**src/rtl/seven_seg_scan_ctrl.sv**
```systemverilog
// Time-multiplexes one external BCD-to-seven-segment decoder across NUM_DIGITS digits.
// Latches BCD words by strobe, scans digits round-robin, and holds a registered pattern per digit.
module seven_seg_scan_ctrl #(
    parameter int NUM_DIGITS = 6,
    parameter int SCAN_DIV   = 4
) (
    input  logic                      clk,
    input  logic                      rst_n,
    input  logic                      load,
    input  logic [4*NUM_DIGITS-1:0]   digits_in,
    input  logic                      lz_blank_en,
    output logic                      load_ack,
    output logic [3:0]                dec_bcd,
    input  logic [6:0]                dec_hex,
    output logic [7*NUM_DIGITS-1:0]   hex_out,
    output logic                      frame_done
);

    localparam int IW = (NUM_DIGITS > 1) ? $clog2(NUM_DIGITS) : 1;
    localparam int CW = (SCAN_DIV > 1) ? $clog2(SCAN_DIV) : 1;
    localparam logic [IW-1:0] LAST_IDX = IW'(NUM_DIGITS - 1);
    localparam logic [CW-1:0] LAST_CNT = CW'(SCAN_DIV - 1);
    localparam logic [6:0]    BLANK    = 7'h7F;

    typedef enum logic {
        LATCH = 1'b0,
        SCAN  = 1'b1
    } state_t;

    state_t                    state, state_d;
    logic [IW-1:0]             idx, idx_d;
    logic [CW-1:0]             cnt, cnt_d;
    logic [4*NUM_DIGITS-1:0]   active, active_d;
    logic [4*NUM_DIGITS-1:0]   pending, pending_d;
    logic                      pending_valid, pending_valid_d;
    logic                      capture;
    logic                      frame_done_d;
    logic [6:0]                pattern;
    logic [3:0]                act_dig [NUM_DIGITS];
    logic [6:0]                hex_r   [NUM_DIGITS];
    logic [NUM_DIGITS-1:0]     lz_run;

    for (genvar g = 0; g < NUM_DIGITS; g++) begin : g_map
        assign act_dig[g]        = active[4*g +: 4];
        assign hex_out[7*g +: 7] = hex_r[g];
    end

    // lz_run[i]: every digit from the top down to i is zero
    always_comb begin
        lz_run = '0;
        lz_run[NUM_DIGITS-1] = (act_dig[NUM_DIGITS-1] == 4'd0);
        for (int i = NUM_DIGITS - 2; i >= 0; i--) begin
            lz_run[i] = lz_run[i+1] && (act_dig[i] == 4'd0);
        end
    end

    always_comb begin
        pattern = dec_hex;
        if (act_dig[idx] > 4'd9) begin
            pattern = BLANK;
        end else if (lz_blank_en && (idx != '0) && lz_run[idx]) begin
            pattern = BLANK;
        end
    end

    // load_ack is combinational so a strobe landing in LATCH is acknowledged in that same cycle
    always_comb begin
        state_d         = state;
        idx_d           = idx;
        cnt_d           = cnt;
        active_d        = active;
        pending_d       = pending;
        pending_valid_d = pending_valid;
        load_ack        = 1'b0;
        dec_bcd         = 4'd0;
        capture         = 1'b0;
        frame_done_d    = 1'b0;

        if (load) begin
            pending_d       = digits_in;
            pending_valid_d = 1'b1;
        end

        case (state)
            LATCH: begin
                if (pending_valid) begin
                    active_d = pending;
                    load_ack = 1'b1;
                    // a fresh strobe this cycle stays pending for the next frame
                    if (!load) pending_valid_d = 1'b0;
                end else if (load) begin
                    active_d        = digits_in;
                    load_ack        = 1'b1;
                    pending_valid_d = 1'b0;
                end
                idx_d   = '0;
                cnt_d   = '0;
                state_d = SCAN;
            end
            SCAN: begin
                dec_bcd = act_dig[idx];
                if (cnt == LAST_CNT) begin
                    cnt_d   = '0;
                    capture = 1'b1;
                    if (idx == LAST_IDX) begin
                        state_d      = LATCH;
                        frame_done_d = 1'b1;
                    end else begin
                        idx_d = idx + IW'(1);
                    end
                end else begin
                    cnt_d = cnt + CW'(1);
                end
            end
            default: state_d = LATCH;
        endcase
    end

    always_ff @(posedge clk or negedge rst_n) begin
        if (!rst_n) begin
            state         <= LATCH;
            idx           <= '0;
            cnt           <= '0;
            active        <= '0;
            pending       <= '0;
            pending_valid <= 1'b0;
            frame_done    <= 1'b0;
        end else begin
            state         <= state_d;
            idx           <= idx_d;
            cnt           <= cnt_d;
            active        <= active_d;
            pending       <= pending_d;
            pending_valid <= pending_valid_d;
            frame_done    <= frame_done_d;
        end
    end

    always_ff @(posedge clk or negedge rst_n) begin
        if (!rst_n) begin
            for (int i = 0; i < NUM_DIGITS; i++) hex_r[i] <= BLANK;
        end else if (capture) begin
            for (int i = 0; i < NUM_DIGITS; i++) begin
                if (idx == IW'(i)) hex_r[i] <= pattern;
            end
        end
    end

endmodule
```
**config.mk**
```make
export PLATFORM = asap7
export DESIGN_NAME = seven_seg_scan_ctrl
export DESIGN_NICKNAME = d
export VERILOG_FILES = /design/src/rtl/seven_seg_scan_ctrl.sv
export SDC_FILE = /design/constraint.sdc
export NUM_CORES = 1
export LEC_CHECK = 0
export ABC_AREA = 0
export BUFFER_PORTS_ARGS = -buffer_cell BUFx4_ASAP7_75t_R
export CORE_ASPECT_RATIO = 0.9
export CORE_MARGIN = 1.5
export CORE_UTILIZATION = 40
export CORNER = BC
export CTS_CLUSTER_SIZE = 40
export DETAILED_ROUTE_END_ITERATION = 8
export PLACE_DENSITY = 0.72
export SETUP_SLACK_MARGIN = 5.0
export SLEW_MARGIN = 20
export SYNTH_ARGS = -nofsm -noshare
export SYNTH_HDL_FRONTEND = slang
export SYNTH_SLANG_ARGS = --single-unit
```
**constraint.sdc**
```tcl
# times in ps, capacitances in fF
create_clock -name clk -period 463 [get_ports clk]
set_input_delay 92.6 -clock clk [delete_from_list [all_inputs] [get_ports clk]]
set_output_delay 92.6 -clock clk [all_outputs]
set_load 5 [all_outputs]
```
# Word level (Yosys, flattened, before mapping)
# Index checks and enable logic that the tools add are counted.
[classes] n_lt_le_gt_ge=3 eq_ne=8 reduce_logical=24 n_mux=31 n_bitwise=2 addsub=2
[op_table] op="2-to-1 mux 24 bit" n=2
[op_table] op="zero test 4 bit" n=6
[op_table] op="2-to-1 mux 1 bit" n=16
[op_table] op="AND reduction 2 bit" n=8
[op_table] op="2-to-1 mux 7 bit" n=2
[op_table] op="binary-select mux 4 bit (select 3 bit)" n=1
[op_table] op="2-to-1 mux 4 bit" n=3
[op_table] op="logical AND 1 bit" n=7
[op_table] op="== test 3 x 2 -> 1 bit, second input constant" n=2
[op_table] op="== test 3 bit, second input constant" n=2
[op_table] op="2-to-1 mux 3 bit" n=2
[op_table] op="one-hot mux 3 bit (2 select lines)" n=1
[op_table] op=">= comparator 4 bit, second input constant" n=1
[op_table] op="greater-than comparator 4 bit, second input constant" n=1
[op_table] op="less-than comparator 3 x 4 -> 1 bit, second input constant" n=1
[op_table] op="inverter 3 -> 4 bit" n=1
[op_table] op="one-hot mux 2 bit (2 select lines)" n=1
[op_table] op="adder 3 x 1 -> 3 bit, second input constant" n=1
[op_table] op="binary-select mux 1 bit (select 3 bit)" n=1
[op_table] op="== test 3 x 1 -> 1 bit, second input constant" n=1
[op_table] op="zero test 3 bit" n=1
[op_table] op="nonzero test 3 bit" n=1
[op_table] op="adder 2 x 1 -> 2 bit, second input constant" n=1
[op_table] op="== test 2 bit, second input constant" n=1
[op_table] op="6 further kinds" n=6
[word_totals] word_cells=83 reg_bits=98

# Longest topological paths before layout
# Gate-level depths: netlist of run 1.
[depth] ltp_word=11 ltp_mapped=7 mapped_depth_nobuf=5

# Least setup slack after synthesis of run 1
# OpenSTA, ideal clock, no wires.
[synth_timing] path_kind="input -> output" start="input load" end="output load_ack" path_stages=4 required_time_ps=370.4 path_buffers=2 setup_slack_ps=190.5 t_arrival_ps=179.9 path_cell_list="BUFx2 > OAI21x1 > INVx1 > BUFx2"
[synth_via] elab_chain_cells=3
[synth_rtl] item="start, declared" line="9" source="input logic load,"
[synth_rtl] item="2-to-1 mux 1 bit" line="91" source="end else if (load) begin"
[synth_rtl] item="2-to-1 mux 1 bit" line="86" source="if (pending_valid) begin"
[synth_rtl] item="2-to-1 mux 1 bit" line="84" source="case (state)"
[synth_rtl] item="end, declared" line="12" source="output logic load_ack,"
# No other way between the ends.

# Worst setup path after layout of run 1
[layout_timing] start="register idx[0]" end="output dec_bcd[2]"
[layout_via] elab_chain_cells=5
[layout_rtl] item="start, declared" line="31" source="logic [IW-1:0] idx, idx_d;"
[layout_rtl] item="start signal, assigned" line="130" source="idx <= idx_d;"
[layout_rtl] item="inverter 3 -> 4 bit (implied by the code)" line="101" source="dec_bcd = act_dig[idx];"
[layout_rtl] item="binary-select mux 4 bit (select 3 bit)" line="101"
[layout_rtl] item="2-to-1 mux 4 bit (implied by the code) (2 in a row)" line="101"
[layout_rtl] item="2-to-1 mux 4 bit" line="84"
[layout_rtl] item="end, declared" line="13" source="output logic [3:0] dec_bcd,"
# No other way between the ends. The select of a mux whose other input is x is not followed.

==> qor.txt, run 1 <==
Status: completed
Rows: 47
Syn avg cell area: 0.1479 um2
R2R Setup Slk: 123 ps
Critical path startpoint: idx[0]$_DFFE_PN0P_
Max cap viols: 0
CTS H-Tree Depth: 3
Placed insts: 741
R2r endpoint: hex_out[29]$_DFFE_PN1P_
GRT Total Usage: 6.715%
Core ar.: 181.6 um2
Post-DRT Antenna Nets: 0
Largest net degree at the start of global routing: 99
Setup slack after layout: 87.55 ps
Chip height: 15.91 um
Post-cts gate resize count: 0
Routability cong.: 0.5583
Fill count: 886
Gate power share: 21.1%
Drt initial violations: 190
CP Capture Type: primary output
Die X: 17.35 um
Most frequent cells in the layout: 98 x DFFASRHQNx1, 98 x TIEHIx1, 91 x BUFx4
Hold_buf cts: 0
Final setup viols: 0
Share of cells above drive strength 1: 32.13%
Critical path arrival: 283 ps
CP required: 370 ps
CP Class: reg -> out
Total congestion overflow: 0
Switching pwr: 0.1991 mW
Worst vdd ir: 1.978 mV
Worst Skew: 3.270 ps
Part of the Yosys area used for sequential elements: 50.13%
Crit path max fanout: 15
Final Slew Violations: 0
Layout area overhead: 19.18%
Synthesized area: 74.11 um2
WL final: 1501 um
Drt first pass iters: 4
Power per Cell Area: 7292 nW/um2
Worst Tran Pin Value: 271.8 ps
Routed len/inst: 1.983 um
Worst-Skew Late Latency: 49 ps
Achievable frequency: 2663 MHz
FF-to-FF path depth: 5
Leak Pwr: 45.97 nW
Post-Place Worst Slack: 123.0 ps
Vias in the first global route: 4,562
Via density per instance: 6.695
PortBufs: 82
Postcts setup bufs: 0
Minimum clock period: 375.5 ps
CTS clk-pin slew, worst paths: 20 ps
RSZ-0062 raised after global routing: no
Dominant cell type by area after synthesis: DFFASRHQNx1
Sw Ratio: 30.91%
Top cell type's share of synthesized area: 50.13%
Fin crit share: 81.09%
Initial Util: 40.81%
Clock Tree Buf Depth: 2
Num CTS Buffers: 9
CP startpoint kind: register
CP Capture Point: dec_bcd[2]
HPWL after DPL: 1070 um
Die Area: 276.0 um2
First-pass GRT wire length: 2423 um
Nets: 693
Post-Syn Instances: 501
Flops & latches, synth: 98
Layout Cells excl Fill: 757
Top cells by area, synth: DFFASRHQNx1 50%, NAND2x1 7.9%, OA21x2 5.4%
Top Ports: 83
CTS tree: built
Vias: 5,068
Synth warn: 1
Synth cell types: 32
Worst r2r src: idx[0]$_DFFE_PN0P_
Setup TNS: 0 ps
Ant. Diodes: 0
Final Hold Viols: 0
Slew HR: 15.08%
Seq pwr share: 48.3%
Hold Path Class: reg -> reg
Clk network pwr share: 30.5%
Clock sink count: 98
Post-route DRC violation count: 0
Internal power: 0.4450 mW
Clock root buffer: BUFx4
[state kept, by name, summed over array words and instances, names as in the netlist]
signal / flops
hex_out: 42
active: 24
idx: 3
pending: 24
frame_done: 1
cnt: 2
state: 1
pending_valid: 1
[final cells by class]
class / instances / area, um2 / area share, %
Clock inverter: 3 / 0.2333 / 0.2641
Clock buffer: 13 / 1.633 / 1.849
Inverter: 54 / 2.377 / 2.691
Timing Repair Buffer: 85 / 8.631 / 9.772
Tie cell: 98 / 4.287 / 4.853
Tap cell: 94 / 2.741 / 3.103
Sequential cell: 98 / 37.15 / 42.06
Multi-Input combinational cell: 312 / 31.27 / 35.41
[critical path, cell delays in order (launching register included)]
cell and delay, ps:
DFFASRHQNx1 82, INVx1 49, AO21x1 26, AO222x2 34, NOR2x1 12, BUFx4 26
[stage by stage]
stage	hold WS [ps]	utilization (%)	area [um2]	power, mW
after floorplan	37.55	-	78.35	0.4037
after global placement	39.30	47.61	86.46	0.4532
after detailed placement	40.09	47.61	86.46	0.4552
after CTS	40.15	48.64	88.33	0.6475
after global routing	42.00	48.64	88.33	0.6644
final	40.00	48.64	88.33	0.6441
[power groups by stage]
stage,Combinational [mW],Clock [mW],Sequential [mW]
4_1_cts,0.137,0.199,0.311
6_report,0.136,0.197,0.311
3_3_place_gp,0.135,0,0.318
5_1_grt,0.142,0.209,0.313
3_5_place_dp,0.136,0,0.319
2_1_floorplan,0.0887,0,0.315
[metal layers]
layer | track usage [%] | up-vias | wire (um)
M4 | 2.490 | 31 | 152
M2 | 17.02 | 2842 | 645
M7 | 0 | - | 0
M6 | 0 | 0 | 0
M1 | - | 1885 | -
M3 | 12.12 | 310 | 677
M5 | 1.325 | 0 | 26
[kinds of logic after synthesis]
kind of cell	synth area share, %
AOI/OAI and AO/OA	20.87
xor gates and xnor gates	0.4328
adders and majority gates	0.1771
buffers and inverters	7.614
DFF	50.13
other	0.05902
and+or+nand+nor	20.72
[how the worst min path moves through the flow]
stage | from | to | cells after the start
after CTS | active[2]$_DFFE_PN0P_ | active[2]$_DFFE_PN0P_ | 1
after global placement | active[2]$_DFFE_PN0P_ | active[2]$_DFFE_PN0P_ | 1
after detailed placement | active[2]$_DFFE_PN0P_ | active[2]$_DFFE_PN0P_ | 1
after global routing | active[2]$_DFFE_PN0P_ | active[2]$_DFFE_PN0P_ | 1
after floorplan | active[1]$_DFFE_PN0P_ | active[1]$_DFFE_PN0P_ | 1
final | active[2]$_DFFE_PN0P_ | active[2]$_DFFE_PN0P_ | 1
[Yosys cell counts (all sizes together)]
cell type	number
AND2	13
OR4	2
AO222	2
OA22	7
XOR2	1
AO21	30
DFFASRHQN	98
BUF	36
NOR2	28
AND3	1
OR2	2
OA211	31
AOI22	1
TIEHI	1
AND4	6
NAND2	68
OA21	39
OR3	49
AOI21	26
MAJ	1
AO211	2
INV	54
XNOR2	1
OAI21	2
Power figures use the tool's default switching activity.
==> inputs of run 2 (changes only) <==
- clock period: 463 -> 360 ps (I/O delays scaled with it)
==> run 2 against run 1 <==
Compared with the run above:
- via count barely moved
- wire length grew 0.27%
- sequential cell count is the same
- setup slack worse by 68 ps
- clock-buffer cell count rose by 2
- clock power up 23%
- register-to-register slack got worse by 45 ps
- die area is the same
- largest power group unchanged
- final cell count increased by 0.92%
==> qor.txt, run 2 (synthesized netlist as in run 1, its figures left out) <==
Post-Place Worst Slack: 64.05 ps
Final Slew Violations: 0
Post-route cell area: 88.92 um2
Post-cts gate resize count: 0
Clock sink count: 98
Postcts setup bufs: 0
Max reg flops: 42
CP required: 288 ps
Sw Ratio: 30.42%
Status: completed
Post-route DRC violation count: 0
Share of cells above drive strength 1: 32.84%
Chip height: 15.91 um
CP Class: reg -> out
Internal power: 0.5706 mW
Die X: 17.35 um
Critical Path, Cell by Cell: INVx1 -> OA211x2 -> OA21x2 -> OA21x2 -> BUFx4
WL final: 1505 um
Achievable frequency: 2941 MHz
Max cap viols: 0
Fill count: 927
HPWL after DPL: 1066 um
Gate power share: 21.5%
Post-DRT Antenna Nets: 0
Core ar.: 181.6 um2
CP Capture Type: primary output
Worst Skew: 3.480 ps
Layout area overhead: 19.99%
Crit path max fanout: 11
Placed instance area: 86.72 um2
Routability cong.: 0.5842
Most frequent cells in the layout: 98 x DFFASRHQNx1, 98 x TIEHIx1, 91 x BUFx4
Num CTS Buffers: 9
Largest net degree at the start of global routing: 89
FF-to-FF path depth: 6
Die Area: 276.0 um2
Final Hold Viols: 0
Ant. Diodes: 0
CP most frequent cell: OA21x2
CTS tree: built
Power per Cell Area: 9223 nW/um2
Drt initial violations: 126
Fin crit share: 94.44%
RSZ-0062 raised after global routing: no
Worst-Skew Late Latency: 49 ps
Seq pwr share: 48.8%
Setup slack after layout: 20.02 ps
Hold Path Class: in -> reg
Slew HR: 32.31%
Vias in the first global route: 4,553
PortBufs: 82
Minimum clock period: 340.0 ps
Clock root buffer: BUFx4
Drt first pass iters: 3
Clk network pwr share: 29.6%
CP startpoint kind: register
Routed len/inst: 1.970 um
Setup TNS: 0 ps
Worst vdd ir: 2.815 mV
CTS H-Tree Depth: 3
Final setup viols: 0
Worst Tran Pin Value: 216.6 ps
Via density per instance: 6.635
Critical path's slowest cell: DFFASRHQNx1
GRT Total Usage: 6.760%
Top Ports: 83
Leak Pwr: 46.59 nW
CTS clk-pin slew, worst paths: 20 ps
Initial Util: 40.81%
First-pass GRT wire length: 2414 um
Critical path arrival: 268 ps
Switching pwr: 0.2495 mW
Worst path max stage delay: 72 ps
Vias: 5,069
Clock Tree Buf Depth: 2
Rows: 47
Worst Hold Depth: 2
Total congestion overflow: 0
Hold_buf cts: 0
Nets: 700
run 2: changes by cell type in the layout (fill, tap and decap cells not counted):
cell    before  now
BUFx12       2    1
BUFx2        1    3
BUFx3        3    9
BUFx6f       0    1
BUFx8        1    2
INVx3        2    1
INVx4        1    0
run 2: power groups by stage:
stage	combinational, mW	sequential (mW)	clock [mW]
6_report	0.176	0.401	0.243
3_3_place_gp	0.175	0.410	0
4_1_cts	0.177	0.401	0.249
5_1_grt	0.185	0.403	0.258
3_5_place_dp	0.177	0.410	0
2_1_floorplan	0.114	0.405	0
run 2: per-layer routing:
metal	share of wire, %	global-route usage (%)	wire length [um]	vias to the layer above
M1	-	-	-	1899
M2	42	17.03	627	2802
M3	45	12.06	675	340
M4	11	2.701	172	28
M5	2.0	1.459	30	0
M6	0	0	0	0
M7	0	0	0	-
run 2: worst max-delay path, delay by kind of cell (launching register included):
kind	cells	cell delay [ps]
AOI/OAI and AO/OA	3	79
buffers and inverters	2	64
DFF	1	72
run 2: path summary, 6_finish.rpt:
| kind | start | end | slack [ps] |
|---|---|---|---|
| worst max-delay path | idx[1]$_DFFE_PN0P_ | dec_bcd[0] | 20 |
| worst min-delay path | digits_in[6] | pending[6]$_DFFE_PN0P_ | 40 |
| worst max register to register | idx[1]$_DFFE_PN0P_ | hex_out[1]$_DFFE_PN1P_ | 77 |
| worst min register to register | active[2]$_DFFE_PN0P_ | active[2]$_DFFE_PN0P_ | 40 |
| max in group asynchronous | rst_n | pending[14]$_DFFE_PN0P_ | 200 |
| min in group asynchronous | rst_n | cnt[1]$_DFF_PN0_ | 59 |
run 2: per-stage QoR:
stage / instances / hold WS (ps) / utilization, % / total power, mW
after floorplan: 598 / 37.55 / - / 0.5191
final: 764 / 39.67 / 48.97 / 0.8201
after global placement: 744 / 40.15 / 47.76 / 0.5847
after detailed placement: 744 / 40.16 / 47.76 / 0.5868
after CTS: 760 / 37.37 / 48.74 / 0.8270
after global routing: 764 / 36.21 / 48.97 / 0.8456
run 2: cell type report:
class,instances,area [um2],area share [%]
Clock inverter,1,0.07290,0.08198
Tap cell,94,2.741,3.082
Multi-Input combinational cell,312,31.27,35.17
Timing Repair Buffer,92,9.302,10.46
Clock buffer,15,1.720,1.935
Sequential cell,98,37.15,41.78
Inverter,54,2.377,2.673
Tie cell,98,4.287,4.820
==> inputs of run 3 (changes only) <==
- clock period: 360 -> 370 ps (I/O delays scaled with it)
==> run 3 against run 2 <==
Compared with the run above:
- combinational power is 3% lower
- global-route usage down 0.067 points
- non-clock buffer count is 4 lower
- utilization down 0.18 points
==> qor.txt, run 3 (synthesized netlist as in run 1, its figures left out) <==
CP required: 296 ps
Drt first pass iters: 4
Total power: 0.8012 mW
Post-DRT Antenna Nets: 0
CTS clk-pin slew, worst paths: 19 ps
HPWL after DPL: 1086 um
Vias: 5,053
CP Class: reg -> out
Clock sink count: 98
Drt initial violations: 142
Layout area overhead: 19.56%
Worst path max stage delay: 72 ps
Rows: 47
Leak Pwr: 46.31 nW
WL M2: 605 um
Crit path max fanout: 11
Via density per instance: 6.666
CP startpoint kind: register
Critical path startpoint: idx[1]$_DFFE_PN0P_
Num CTS Buffers: 9
Fin crit share: 91.36%
Most frequent cells in the layout: 98 x DFFASRHQNx1, 98 x TIEHIx1, 91 x BUFx4
Critical Path, Cell by Cell: INVx1 -> OA211x2 -> OA21x2 -> OA21x2 -> BUFx4
Min-delay src: active[1]$_DFFE_PN0P_
GRT Total Usage: 6.693%
Ant. Diodes: 0
Postcts setup bufs: 0
First-pass GRT wire length: 2399 um
Share of cells above drive strength 1: 32.23%
Vias in the first global route: 4,542
Die X: 17.35 um
RSZ-0062 raised after global routing: no
Final Slew Violations: 0
Worst Skew: 3.475 ps
Worst Tran Pin Value: 221.4 ps
WL M3: 681 um
Placed insts: 744
Worst vdd ir: 3.147 mV
Die Area: 276.0 um2
PortBufs: 82
Achievable frequency: 2958 MHz
CTS H-Tree Depth: 3
Max reg flops: 42
CP Capture Type: primary output
Critical path's slowest cell: DFFASRHQNx1
Initial Util: 40.81%
Gate power share: 21.4%
Power per Cell Area: 9043 nW/um2
Seq pwr share: 48.6%
Worst path bufs/invs: 2
Final Hold Viols: 0
Area of the multi-input gates: 31.27 um2
Worst-Skew Late Latency: 49 ps
Status: completed
Largest net degree at the start of global routing: 80
Hold_buf cts: 0
Clk network pwr share: 30.0%
Max cap viols: 0
Sw Ratio: 30.41%
CTS tree: built
Post-cts gate resize count: 0
Post-route DRC violation count: 0
Critical path arrival: 264 ps
Layout Cells excl Fill: 758
Minimum clock period: 338.0 ps
Register area: 37.15 um2
Internal power: 0.5575 mW
WL final: 1491 um
Top Ports: 83
Slew HR: 30.83%
DR WL M4: 167 um
Setup TNS: 0 ps
Chip height: 15.91 um
CP top delay family: compound AO/OA/AOI/OAI gates
Clock Tree Buf Depth: 2
CP most frequent cell: OA21x2
Total congestion overflow: 0
Core ar.: 181.6 um2
Final setup viols: 0
Switching pwr: 0.2437 mW
Fill count: 896
Routed len/inst: 1.967 um
Hold Path Class: reg -> reg
Clock root buffer: BUFx4
Worst r2r src: idx[1]$_DFFE_PN0P_
Utilization after layout: 48.79%
Routability cong.: 0.5833
Nets: 696
==> run 3: cell types whose count changed in the layout (fill, tap and decap cells not counted) <==
| cell | before | now |
|---|---|---|
| INVx3 | 1 | 0 |
| BUFx2 | 3 | 0 |
| BUFx3 | 9 | 4 |
| INVx4 | 0 | 1 |
| BUFx6f | 1 | 2 |
| BUFx8 | 2 | 3 |
==> run 3: layout make-up <==
cell class / instances / area share [%]
Clock inverter: 1 / 0.09873
Tie cell: 98 / 4.838
Sequential cell: 98 / 41.93
Inverter: 54 / 2.682
Clock buffer: 13 / 1.892
Multi-Input combinational cell: 312 / 35.30
Timing Repair Buffer: 88 / 10.17
Tap cell: 94 / 3.094
==> run 3: power groups by stage <==
| stage | Combinational (mW) | Sequential [mW] | Clock, mW |
|---|---|---|---|
| after floorplan | 0.111 | 0.394 | 0 |
| after global placement | 0.171 | 0.398 | 0 |
| after detailed placement | 0.172 | 0.399 | 0 |
| after CTS | 0.172 | 0.390 | 0.243 |
| after global routing | 0.180 | 0.392 | 0.254 |
| final | 0.171 | 0.390 | 0.240 |
==> run 3: worst paths after layout <==
kind,endpoint,slack [ps],cells past startpoint
worst max-delay path,dec_bcd[0],32,5
worst min-delay path,active[1]$_DFFE_PN0P_,39,1
worst max register to register,hex_out[34]$_DFFE_PN1P_,80,6
worst min register to register,active[1]$_DFFE_PN0P_,39,1
max in group asynchronous,active[23]$_DFFE_PN0P_,225,2
min in group asynchronous,hex_out[16]$_DFFE_PN1P_,60,1
==> run 3: stage by stage <==
stage | setup WS, ps | area [um2] | hold slack [ps]
2_1_floorplan | 131.9 | 78.35 | 37.55
3_3_place_gp | 92.16 | 86.84 | 39.46
3_5_place_dp | 86.33 | 86.84 | 39.88
4_1_cts | 32.41 | 88.60 | 37.33
5_1_grt | 23.69 | 88.60 | 35.72
6_report | 31.97 | 88.60 | 39.47
==> run 3: layer usage <==
layer	track usage (%)	vias up	part of all wire (%)
M1	-	1889	-
M2	16.54	2813	41
M3	12.18	321	46
M4	2.546	30	11
M5	1.623	0	2.4
M6	0	0	0
M7	0	-	0
